$ cat src/rtl/fifo_burst_rd_ctrl.sv
`default_nettype none
// ============================================================================
// Module   : fifo_burst_rd_ctrl
// Brief    : Burst read controller between the UART FIFO read port and the
//            transmitter. Settles, then moves words into a valid/ready register.
// Revision : 1.0 - initial release
// ============================================================================
module fifo_burst_rd_ctrl #(
    parameter int DATA_W      = 8,
    parameter int CNT_W       = 9,
    parameter int SYNC_STAGES = 2,
    parameter int SETTLE_CYC  = 10,
    parameter int RD_LAT      = 1
) (
    input  logic              sys_clk,
    input  logic              sys_rst_n,
    input  logic              almost_full,
    input  logic              empty,
    input  logic [DATA_W-1:0] fifo_dout,
    input  logic              rd_req,
    input  logic              mode,
    input  logic [CNT_W-1:0]  burst_len,
    input  logic              m_ready,
    output logic              fifo_rd_en,
    output logic [DATA_W-1:0] m_data,
    output logic              m_valid,
    output logic              busy,
    output logic              burst_done,
    output logic [CNT_W-1:0]  burst_cnt,
    output logic              short_burst
);

    localparam int c_SET_W = (SETTLE_CYC > 1) ? $clog2(SETTLE_CYC) : 1;
    localparam int c_LAT_W = $clog2(RD_LAT + 1);

    localparam logic [c_SET_W-1:0] c_SETTLE_LAST = c_SET_W'(SETTLE_CYC - 1);
    localparam logic [c_SET_W-1:0] c_SET_ONE     = c_SET_W'(1);
    localparam logic [c_LAT_W-1:0] c_LAT_LAST    = c_LAT_W'(RD_LAT);
    localparam logic [c_LAT_W-1:0] c_LAT_ONE     = c_LAT_W'(1);
    localparam logic [CNT_W-1:0]   c_CNT_ONE     = CNT_W'(1);
    localparam logic [CNT_W-1:0]   c_CNT_MAX     = {CNT_W{1'b1}};

    typedef enum logic [2:0] {
        S_IDLE   = 3'd0,
        S_SETTLE = 3'd1,
        S_ISSUE  = 3'd2,
        S_LAT    = 3'd3,
        S_HOLD   = 3'd4,
        S_DONE   = 3'd5
    } state_t;

    state_t               r_state;
    logic [SYNC_STAGES-1:0] r_af_sync;
    logic [c_SET_W-1:0]   r_settle_cnt;
    logic [c_LAT_W-1:0]   r_lat_cnt;
    logic                 r_mode;
    logic [CNT_W-1:0]     r_len;
    logic [CNT_W-1:0]     r_cnt;
    logic                 r_rd_en;
    logic [DATA_W-1:0]    r_m_data;
    logic                 r_m_valid;
    logic                 r_burst_done;
    logic                 r_short;
    logic                 w_af_sync;
    logic                 w_trigger;
    logic                 w_stop;

    // almost_full may originate in the write clock domain
    always_ff @(posedge sys_clk or negedge sys_rst_n) begin
        if (!sys_rst_n) begin
            r_af_sync <= '0;
        end else begin
            r_af_sync <= {r_af_sync[SYNC_STAGES-2:0], almost_full};
        end
    end

    assign w_af_sync = r_af_sync[SYNC_STAGES-1];
    assign w_trigger = w_af_sync | rd_req;
    // Length limit takes priority over empty; both end the burst the same way
    assign w_stop    = (r_mode && (r_cnt == r_len)) || empty;

    always_ff @(posedge sys_clk or negedge sys_rst_n) begin
        if (!sys_rst_n) begin
            r_state      <= S_IDLE;
            r_settle_cnt <= '0;
            r_lat_cnt    <= '0;
            r_mode       <= 1'b0;
            r_len        <= '0;
            r_cnt        <= '0;
            r_rd_en      <= 1'b0;
            r_m_data     <= '0;
            r_m_valid    <= 1'b0;
            r_burst_done <= 1'b0;
            r_short      <= 1'b0;
        end else begin
            r_rd_en      <= 1'b0;
            r_burst_done <= 1'b0;
            case (r_state)
                S_IDLE: begin
                    if (w_trigger) begin
                        r_mode       <= mode;
                        r_len        <= burst_len;
                        r_cnt        <= '0;
                        r_short      <= 1'b0;
                        r_settle_cnt <= '0;
                        r_state      <= S_SETTLE;
                    end
                end
                S_SETTLE: begin
                    if (r_settle_cnt == c_SETTLE_LAST) begin
                        r_state <= S_ISSUE;
                    end else begin
                        r_settle_cnt <= r_settle_cnt + c_SET_ONE;
                    end
                end
                S_ISSUE: begin
                    if (w_stop) begin
                        r_burst_done <= 1'b1;
                        r_short      <= r_mode && (r_cnt < r_len);
                        r_state      <= S_DONE;
                    end else begin
                        r_rd_en   <= 1'b1;
                        r_lat_cnt <= '0;
                        r_state   <= S_LAT;
                    end
                end
                S_LAT: begin
                    if (r_lat_cnt == c_LAT_LAST) begin
                        r_m_data  <= fifo_dout;
                        r_m_valid <= 1'b1;
                        r_state   <= S_HOLD;
                    end else begin
                        r_lat_cnt <= r_lat_cnt + c_LAT_ONE;
                    end
                end
                S_HOLD: begin
                    if (m_ready) begin
                        r_m_valid <= 1'b0;
                        if (r_cnt != c_CNT_MAX) begin
                            r_cnt <= r_cnt + c_CNT_ONE;
                        end
                        r_state <= S_ISSUE;
                    end
                end
                S_DONE: begin
                    r_state <= S_IDLE;
                end
                default: begin
                    r_state <= S_IDLE;
                end
            endcase
        end
    end

    assign fifo_rd_en  = r_rd_en;
    assign m_data      = r_m_data;
    assign m_valid     = r_m_valid;
    assign busy        = (r_state != S_IDLE);
    assign burst_done  = r_burst_done;
    assign burst_cnt   = r_cnt;
    assign short_burst = r_short;

endmodule
`default_nettype wire

$ cat config.mk
export PLATFORM = asap7
export DESIGN_NAME = fifo_burst_rd_ctrl
export DESIGN_NICKNAME = d
export VERILOG_FILES = /design/src/rtl/fifo_burst_rd_ctrl.sv
export SDC_FILE = /design/constraint.sdc
export NUM_CORES = 1
export LEC_CHECK = 0
export BUFFER_PORTS_ARGS = -buffer_cell BUFx2_ASAP7_75t_R
export CELL_PAD_IN_SITES_DETAIL_PLACEMENT = 0
export CELL_PAD_IN_SITES_GLOBAL_PLACEMENT = 1
export CORE_AREA = 1 1 13.2 7.4
export CORNER = TC
export DETAILED_ROUTE_END_ITERATION = 12
export DIE_AREA = 0 0 14.2 8.4
export PLACE_DENSITY = 0.78
export SYNTH_ARGS = -nofsm -noshare
export SYNTH_HDL_FRONTEND = slang
export SYNTH_SLANG_ARGS = --single-unit
$ cat constraint.sdc
# times in ps, capacitances in fF
create_clock -name sys_clk -period 360 [get_ports sys_clk]
set_input_delay 36 -clock sys_clk [delete_from_list [all_inputs] [get_ports sys_clk]]
set_output_delay 36 -clock sys_clk [all_outputs]
set_load 1 [all_outputs]
==> run summary, run 1 <==
status -> completed
initial drt markers -> 77
Yosys reg bits -> 41
Setup crit start kind -> register
pin count of the biggest net entering global routing -> 42
setup TNS -> 0 ps
Post-CTS Hold Buffers -> 20
Rel. slew slack -> 0.442
IO Count -> 46
Arr. time, crit path -> 352 ps
Remaining Overflow, GRT -> 0
Leakage -> 28.5 nW
flop-to-flop setup slack -> 49 ps
simple logic cell fraction of the synthesized area -> 0.205
post-layout util -> 0.551
post-synthesis compound-gate area fraction -> 0.204
Worst Hold Class -> input port to register
placed cell area -> 39.1 um^2
Post-Route WL -> 652 um
pre-CTS setup slack -> 57.4 ps
core area -> 75.5 um^2
DRC -> 0
input/output buffers -> 45
count of final max-slew check failures -> 0
Final period util -> 0.864
M3 Wirelength -> 246 um
GRT Total Usage -> 0.0714
Die H -> 8.40 um
share of cells above drive strength 1 -> 0.366
cell area after layout -> 41.6 um^2
Worst Setup Path Type -> register to register
Hold Vio Cnt, Final -> 0
endpoint class of the critical path -> register
FF-to-FF End -> burst_cnt[5]
MaxCap Viol Count -> 0
die area -> 119 um^2
gpl congestion -> 0.506
highest clock rate -> 3210 MHz
std cell rows -> 23
Pint -> 407 uW
CTS tree -> built
RSZ-0062 raised after global routing -> no
CTS root buf -> BUFx4
clk_skew -> 4.54 ps
asr flop ratio synth -> 1.00
Post-Synthesis Cells -> 227
Syn Area/Cell -> 0.144 um^2
minimum clock period -> 311 ps
Skew-Pair Late Insertion Delay -> 57 ps
routed vias -> 2402
Switching Power -> 245 uW
critical path data required time -> 400 ps
initial core utilization -> 0.433
clock network fraction of total power -> 0.146
DR WL M4 -> 74 um
maximum clock path buffer count -> 2
vias in the first global route -> 2261
worst-margin pin slew -> 179 ps
worst vdd ir -> 0.00430 V
Synth Warn # -> 1
post-cts resize count -> 0
dpl hpwl -> 491 um
Via density -> 6.24
CP startpoint -> r_state[2]
worst setup margin -> 48.8 ps
wl on M2 -> 298 um
Reg2Reg Depth -> 6
Post-CTS Setup Bufs -> 0
fill count -> 407
Critical Path Sink -> burst_cnt[5]
synth unique cells -> 33
ys flop type -> DFFASRHQNx1
post-synthesis instance area -> 32.7 um^2
sequential share of the synthesized area -> 0.476
XOR/XNOR Fraction of Synth Area -> 0.0491
antenna-violating nets left -> 0
WL/cell -> 1.69 um
Crit Path Max Fanout -> 7
clk sink count -> 41
Final setup viols -> 0
first-pass GRT wire length -> 1.07 mm
DRT Pass-1 Iters -> 3
largest family of logic cells by synthesized area -> simple AND/OR/NAND/NOR gates
pwr/cell area -> 15700 mW/mm^2
die width -> 14.2 um
ant diodes -> 0
H-tree depth -> 2
r2r startpoint -> r_state[2]
Area Growth Syn to Fin -> 27.3%
cts bufs inserted -> 5
switching share of power -> 0.376
Reg clk slew, reported paths -> 26 ps
register share of total power -> 0.369
Final #Nets -> 362
power share of the combinational group -> 0.485
Adder-Cell Fraction of Synth Area -> 0.00402
critical path, stage by stage, from the launching register on:
cell and delay (ps):
DFFASRHQNx1 88, BUFx6f 34, AO31x2 23, OR3x1 43
AO21x2 40, OR5x1 52, NAND2x1 13
kinds of logic (layout without fill, tap and decap cells):
kind of cell / after synthesis / in the layout
XOR/XNOR: 10 / 10
buffers and inverters: 41 / 113
adder cells (fa/ha/maj): 1 / 1
other: 1 / 41
flip-flops: 41 / 41
AND/OR/NAND/NOR: 71 / 71
AO/OA/AOI/OAI: 62 / 62
state kept, by name (all words and copies together) (netlist names):
signal        count
m_data            8
m_valid           1
short_burst       1
burst_cnt         9
r_af_sync         2
r_len             9
r_lat_cnt         1
r_mode            1
burst_done        1
fifo_rd_en        1
r_state           3
r_settle_cnt      4
layout by cell type, fill, tap and decap left out, drive strengths merged, types with 3 or more instances in the layout:
master     netlist  final
BUF              5     76
DFFASRHQN       41     41
TIEHI            1     41
INV             36     37
AO21            23     23
NOR2            19     19
OA21            16     16
NAND2           15     15
XNOR2            9      9
OR3              8      8
AND2             7      7
AND3             7      7
AOI21            6      6
AO32             5      5
OR2              4      4
OR4              4      4
OA211            3      3
AND4             3      3
AO22             3      3
NOR3             3      3
metrics by stage:
step           total power [mW]  instances  hold slack (ps)
3_5_place_dp              0.557        357             41.5
5_1_grt                   0.679        385             6.04
3_3_place_gp              0.555        357             41.4
6_report                  0.652        385             7.32
4_1_cts                   0.655        385             6.50
2_1_floorplan             0.493        267             14.8
worst min-delay path by stage:
stage / from / end / slack, ps / cells after the start
after floorplan: sys_rst_n / burst_cnt[0] / 15 / 0
after global placement: almost_full / r_af_sync[0] / 41 / 1
after detailed placement: almost_full / r_af_sync[0] / 41 / 1
after CTS: m_ready / m_valid / 7 / 3
after global routing: m_ready / m_valid / 6 / 3
final: m_ready / m_valid / 7 / 3
cell usage after synthesis, types with 4 or more instances:
library cell,instances,area share
AND2x2,7,0.019
OR3x1,7,0.019
AO32x1,5,0.018
OR2x2,4,0.011
AO21x1,22,0.059
OA21x2,16,0.050
OR4x1,4,0.013
AND3x1,7,0.019
NOR2x1,19,0.051
INVx1,36,0.048
XNOR2x2,9,0.044
AOI21x1,6,0.021
BUFx2,4,0.0089
NAND2x1,15,0.040
DFFASRHQNx1,41,0.48
metal layers:
metal	global-route usage	vias up	share of wire
M4	0.0297	36	0.11
M2	0.190	1275	0.46
M1	-	939	-
M7	0	-	0
M6	0	0	0
M5	0.0266	0	0.049
M3	0.109	152	0.38
layout make-up:
cell class | count | area [um^2] | share of cell area
Tap cell | 46 | 1.34 | 0.0323
Clock buffer | 7 | 0.919 | 0.0221
Tie cell | 41 | 1.79 | 0.0431
Sequential cell | 41 | 15.5 | 0.374
Timing Repair Buffer | 69 | 5.21 | 0.125
Multi-Input combinational cell | 144 | 15.1 | 0.364
Clock inverter | 1 | 0.0875 | 0.00210
Inverter | 36 | 1.57 | 0.0379
power groups by stage:
| stage | logic, mW | clock network [mW] | registers [mW] |
|---|---|---|---|
| 4_1_cts | 0.317 | 0.0969 | 0.241 |
| 5_1_grt | 0.333 | 0.101 | 0.245 |
| 2_1_floorplan | 0.257 | 0 | 0.236 |
| 3_3_place_gp | 0.310 | 0 | 0.245 |
| 6_report | 0.316 | 0.0952 | 0.241 |
| 3_5_place_dp | 0.312 | 0 | 0.245 |
(Power assumes the default switching activity.)
==> run 2, diff against run 1 <==
--- a/config.mk
+++ b/config.mk
@@ -8,11 +8,12 @@
 export BUFFER_PORTS_ARGS = -buffer_cell BUFx2_ASAP7_75t_R
 export CELL_PAD_IN_SITES_DETAIL_PLACEMENT = 0
 export CELL_PAD_IN_SITES_GLOBAL_PLACEMENT = 1
-export CORE_AREA = 1 1 13.2 7.4
+export CORE_AREA = 1 1 13.1 7.3
 export CORNER = TC
+export CTS_BUF_LIST = BUFx2_ASAP7_75t_R
 export DETAILED_ROUTE_END_ITERATION = 12
-export DIE_AREA = 0 0 14.2 8.4
-export PLACE_DENSITY = 0.78
+export DIE_AREA = 0 0 14.1 8.3
+export PLACE_DENSITY_LB_ADDON = 0.15
 export SYNTH_ARGS = -nofsm -noshare
 export SYNTH_HDL_FRONTEND = slang
 export SYNTH_SLANG_ARGS = --single-unit
==> run 2 against run 1 <==
Sequential cell count unchanged. Via count grew 2.6%. Critical path depth unchanged. Combinational power hardly changed. Die area fell by 1.9%. Worst hold slack got worse by 1.9 ps. Highest routed layer unchanged. Fmax up 3.4%. Sequential power barely moved. Count of clock-buffer cells in the layout increased by 1. Setup slack gained 10 ps.
==> run summary, run 2 (synthesis gave the netlist of run 1 again) <==
status -> completed
dpl hpwl -> 496 um (+1.1%)
critical path data required time -> 401 ps (about the same)
Switching Power -> 241 uW (-1.7%)
core area -> 74.8 um^2 (-0.89%)
Die H -> 8.30 um (-1.2%)
Arr. time, crit path -> 342 ps (-10 ps)
RSZ-0062 raised after global routing -> no
Hold Vio Cnt, Final -> 0 (unchanged)
Skew-Pair Late Insertion Delay -> 54 ps (-3 ps)
first-pass GRT wire length -> 1.05 mm (-1.1%)
H-tree depth -> 2 (unchanged)
Leakage -> 27.5 nW (-3.6%)
CTS root buf -> BUFx2
setup TNS -> 0 ps (unchanged)
Rel. slew slack -> 0.397 (-0.0456)
maximum clock path buffer count -> 2 (unchanged)
Worst Setup Path Type -> register to register
worst vdd ir -> 0.00445 V (+3.6%)
Post-CTS Setup Bufs -> 0 (unchanged)
clk sink count -> 41 (unchanged)
pwr/cell area -> 15000 mW/mm^2 (-4.1%)
Area Growth Syn to Fin -> 25.7%
DRT Pass-1 Iters -> 4 (+1)
Worst Hold Class -> input port to asynchronous set/reset pin
Crit Path Max Fanout -> 7 (unchanged)
Post-Route WL -> 651 um (-0.15%)
count of final max-slew check failures -> 0 (unchanged)
clk_skew -> 5.13 ps (+0.583 ps)
DP Cell Count -> 357 (unchanged)
Setup crit start kind -> register
Worst Path Buf+Inv -> 0 (-1)
switching share of power -> 0.390 (+0.0146)
minimum clock period -> 301 ps (-10.3 ps)
Final period util -> 0.836 (-0.0286)
CP delay by family, top -> simple AND/OR/NAND/NOR gates
Final setup viols -> 0 (unchanged)
r2r startpoint -> burst_cnt[1]
pin count of the biggest net entering global routing -> 42 (unchanged)
std cell rows -> 23 (unchanged)
Pint -> 376 uW (-7.6%)
commonest cells after routing, fill and taps aside -> BUFx2, DFFASRHQNx1, TIEHIx1
WHS -> 5.41 ps (-1.91 ps)
MaxCap Viol Count -> 0 (unchanged)
ant diodes -> 0 (unchanged)
die width -> 14.1 um (-0.70%)
power share of the combinational group -> 0.506 (+0.021)
cell area after layout -> 41.0 um^2 (-1.3%)
Reg clk slew, reported paths -> 36 ps (+10 ps)
IO Count -> 46 (unchanged)
Worst path slowest cell -> DFFASRHQNx1
clock network fraction of total power -> 0.103 (-0.043)
slowest stage delay, CP -> 80 ps (-9 ps)
WL/cell -> 1.69 um (-0.15%)
antenna-violating nets left -> 0 (unchanged)
commonest non-fill, non-tap cell in the layout -> BUFx2
gpl congestion -> 0.520 (+2.7%)
initial drt markers -> 26 (-66%)
GRT Total Usage -> 0.0722 (+0.000795)
register share of total power -> 0.390 (+0.021)
CP startpoint -> burst_cnt[1]
input/output buffers -> 45 (unchanged)
highest clock rate -> 3320 MHz (+3.4%)
DRC -> 0 (unchanged)
initial core utilization -> 0.437 (+0.00388)
Via density -> 6.40 (+2.6%)
routed vias -> 2465 (+2.6%)
CTS tree -> built
worst-margin pin slew -> 193 ps (+14.6 ps)
die area -> 117 um^2 (-1.9%)
fin cells -> 385 (unchanged)
Remaining Overflow, GRT -> 0 (unchanged)
endpoint class of the critical path -> register
placed cell area -> 39.0 um^2 (-0.30%)
vias in the first global route -> 2225 (-1.6%)
cts bufs inserted -> 5 (unchanged)
crit-path cells -> OR4x1, OR3x2, NOR3x2, AO21x2, AO21x1, AO32x1
Tot Pwr -> 617 uW (-5.4%)
Final #Nets -> 362 (unchanged)
share of cells above drive strength 1 -> 0.366 (unchanged)
## run 2: cell types whose count changed in the layout (fill, tap and decap cells not counted)
cell    before  now
BUFx10       2    0
BUFx4        5    0
BUFx2       65   73
INVx4        1    0
BUFx6f       2    0
BUFx3        2    4
## run 2: area by class of cell
cell class	count	area [um^2]
Clock buffer	8	0.583
Fill cell	436	33.7
Inverter	36	1.57
Multi-Input combinational cell	144	15.1
Sequential cell	41	15.5
Tap cell	46	1.34
Tie cell	41	1.79
Timing Repair Buffer	69	5.09
## run 2: routing by layer
| layer | track usage | wire (um) |
|---|---|---|
| M6 | 0 | 0 |
| M2 | 0.195 | 292 |
| M4 | 0.0288 | 72 |
| M7 | 0 | 0 |
| M3 | 0.108 | 253 |
| M5 | 0.0276 | 32 |
## run 2: power by group through the flow
stage / Combinational (mW) / Sequential (mW) / Clock, mW
2_1_floorplan: 0.257 / 0.236 / 0
3_3_place_gp: 0.308 / 0.245 / 0
3_5_place_dp: 0.310 / 0.245 / 0
4_1_cts: 0.314 / 0.241 / 0.0657
5_1_grt: 0.330 / 0.245 / 0.0691
6_report: 0.313 / 0.241 / 0.0637
## run 2: path summary, 6_finish.rpt
check                          endpoint  slack, ps  cells past startpoint
min reg2reg                r_af_sync[1]         44                      1
min                        burst_cnt[2]          5                      1
max                        burst_cnt[4]         59                      6
max reg2reg                burst_cnt[4]         59                      6
max in group asynchronous      r_len[1]        305                      1
min in group sys_clk            m_valid          7                      3
## run 2: repair_timing
| action | in CTS | in global routing |
|---|---|---|
| endpoints found under the hold margin | 19 | 0 |
| hold buffers | 20 | 0 |
| resized for setup | 0 | 0 |
| endpoints found under the setup margin | 0 | 0 |
## run 2: through the flow
stage | setup slack (ps) | util
5_1_grt | 51.7 | 0.549
4_1_cts | 62.0 | 0.549
6_report | 59.1 | 0.549
3_5_place_dp | 63.6 | 0.522
3_3_place_gp | 65.3 | 0.522
2_1_floorplan | 70.4 | -
## run 2: worst register-to-register path, stage delays in order, from the launching register on
cell and delay, ps:
DFFASRHQNx1 80, OR4x1 58, OR3x2 52, NOR3x2 19
AO21x2 32, AO21x1 20, AO32x1 26
==> run 3, diff against run 2 <==
==> constraint.sdc (replaced) <==
# times in ps, capacitances in fF
create_clock -name sys_clk -period 290 [get_ports sys_clk]
set_input_delay 29 -clock sys_clk [delete_from_list [all_inputs] [get_ports sys_clk]]
set_output_delay 29 -clock sys_clk [all_outputs]
set_load 1 [all_outputs]
==> run 3 against run 2 <==
The flow now finishes with violations (hold timing). Register-to-register slack worse by 52 ps. Sequential share of layout area down 2.0 points. Final area up 5.6%. Clock power up 23%. Setup slack worse by 52 ps.
==> run summary, run 3 (synthesis gave the netlist of run 1 again) <==
gpl congestion -> 0.532 (+2.4%)
pin count of the biggest net entering global routing -> 42 (unchanged)
Pint -> 479 uW (+27%)
Via density -> 6.16 (-3.8%)
pre-CTS setup slack -> 5.64 ps (-58.0 ps)
WHS -> -7.51 ps (-12.9 ps)
dpl hpwl -> 508 um (+2.4%)
commonest non-fill, non-tap cell in the layout -> BUFx2
clk_skew -> 5.59 ps (+0.460 ps)
Arr. time, crit path -> 323 ps (-18 ps)
DRT Pass-1 Iters -> 3 (-1)
WL/cell -> 1.64 um (-3.2%)
vias in the first global route -> 2233 (+0.36%)
Rel. slew slack -> 0.387 (-0.00942)
Final setup viols -> 0 (unchanged)
clk sink count -> 41 (unchanged)
CP delay by family, top -> simple AND/OR/NAND/NOR gates
core area -> 74.8 um^2 (unchanged)
Area Growth Syn to Fin -> 32.8%
initial drt markers -> 50 (+92%)
initial core utilization -> 0.437 (unchanged)
maximum clock path buffer count -> 2 (unchanged)
routed vias -> 2544 (+3.2%)
Post-Route WL -> 676 um (+3.8%)
failing checks -> hold timing
Final #Nets -> 390 (+7.7%)
minimum clock period -> 283 ps (-18.1 ps)
worst vdd ir -> 0.00532 V (+20%)
register share of total power -> 0.370 (-0.020)
cts bufs inserted -> 5 (unchanged)
input/output buffers -> 45 (unchanged)
worst-margin pin slew -> 196 ps (+3.02 ps)
die width -> 14.1 um (unchanged)
endpoint class of the critical path -> register
r2r startpoint -> r_state[2]
crit-path cells -> NOR2x1, AO31x2, OR3x1, AO21x2, OR5x1, NAND2x1
Worst Setup Path Type -> register to register
DRC -> 0 (unchanged)
clock network fraction of total power -> 0.099 (-0.004)
pwr/cell area -> 18200 mW/mm^2 (+21%)
post-layout util -> 0.580 (+0.0310)
Final period util -> 0.975 (+0.139)
std cell rows -> 23 (unchanged)
H-tree depth -> 2 (unchanged)
Remaining Overflow, GRT -> 0 (unchanged)
Hold Vio Cnt, Final -> 9 (+9)
flop-to-flop setup slack -> 7 ps (-52 ps)
Crit Path Max Fanout -> 7 (unchanged)
slowest stage delay, CP -> 75 ps (-5 ps)
commonest cells after routing, fill and taps aside -> BUFx2, DFFASRHQNx1, TIEHIx1
Worst Path Buf+Inv -> 0 (unchanged)
die area -> 117 um^2 (unchanged)
IO Count -> 46 (unchanged)
CTS root buf -> BUFx2
RSZ-0062 raised after global routing -> yes
critical path data required time -> 330 ps (-70 ps)
ant diodes -> 0 (unchanged)
status -> complete, but fails checks
Setup crit start kind -> register
setup TNS -> 0 ps (unchanged)
Skew-Pair Late Insertion Delay -> 56 ps (+2 ps)
CP startpoint -> r_state[2]
Switching Power -> 309 uW (+28%)
first-pass GRT wire length -> 1.07 mm (+1.3%)
Reg clk slew, reported paths -> 41 ps (+5 ps)
Worst path slowest cell -> DFFASRHQNx1
Reg2Reg Depth -> 6 (unchanged)
Die H -> 8.30 um (unchanged)
Leakage -> 31.1 nW (+13%)
CTS tree -> built
Tot Pwr -> 788 uW (+28%)
worst setup margin -> 7.19 ps (-51.9 ps)
share of cells above drive strength 1 -> 0.414 (+0.0484)
antenna-violating nets left -> 0 (unchanged)
power share of the combinational group -> 0.530 (+0.024)
switching share of power -> 0.392 (+0.00200)
highest clock rate -> 3540 MHz (+6.4%)
MaxCap Viol Count -> 0 (unchanged)
Worst Hold Class -> input port to asynchronous set/reset pin
FF-to-FF End -> burst_cnt[5]
count of final max-slew check failures -> 0 (unchanged)
GRT Total Usage -> 0.0729 (+0.000680)
[run 3: timing repair]
action	CTS	global route
hold buffers	24	10
setup endpoints to repair	1	3
pin swaps	0	3
resized for setup	0	1
setup buffers	1	3
endpoints found under the hold margin	23	10
gates cloned	0	0
[run 3: how the worst max path moves through the flow]
stage / endpoint / cells past startpoint
6_report: burst_cnt[5] / 6
5_1_grt: burst_cnt[5] / 6
3_3_place_gp: burst_cnt[5] / 6
2_1_floorplan: burst_cnt[4] / 6
4_1_cts: burst_cnt[6] / 6
3_5_place_dp: burst_cnt[6] / 6
[run 3: layer usage]
| metal | vias up | track usage | routed length, um |
|---|---|---|---|
| M1 | 995 | - | - |
| M2 | 1388 | 0.196 | 330 |
| M6 | 0 | 0 | 0 |
| M7 | - | 0 | 0 |
| M3 | 117 | 0.111 | 264 |
| M4 | 44 | 0.0288 | 52 |
| M5 | 0 | 0.0264 | 30 |
[run 3: power groups by stage]
| stage | sequential [mW] | combinational, mW | clock, mW |
|---|---|---|---|
| after floorplan | 0.293 | 0.319 | 0 |
| after global placement | 0.297 | 0.404 | 0 |
| after detailed placement | 0.298 | 0.406 | 0 |
| after CTS | 0.292 | 0.416 | 0.0806 |
| after global routing | 0.296 | 0.439 | 0.0856 |
| final | 0.292 | 0.418 | 0.0782 |
[run 3: cell type report]
cell class                      count  area [um^2]
Sequential cell                    41         15.5
Tap cell                           46         1.34
Fill cell                         443         31.4
Clock inverter                      3        0.204
Tie cell                           41         1.79
Inverter                           36         1.57
Timing Repair Buffer               97         7.39
Multi-Input combinational cell    144         15.1
Clock buffer                        5        0.365
[run 3: worst reg2reg max path, stage delays in order (launching register included)]
cell and delay, ps:
DFFASRHQNx1 75, NOR2x1 20, AO31x2 26, OR3x1 39, AO21x2 40, OR5x1 54
NAND2x1 13
[run 3: metrics by stage]
stage               instances  cell area [um^2]
floorplan                 267              34.4
global placement          367              39.9
detailed placement        367              39.9
finish                    413              43.4
global route              413              43.4
CTS                       400              42.3
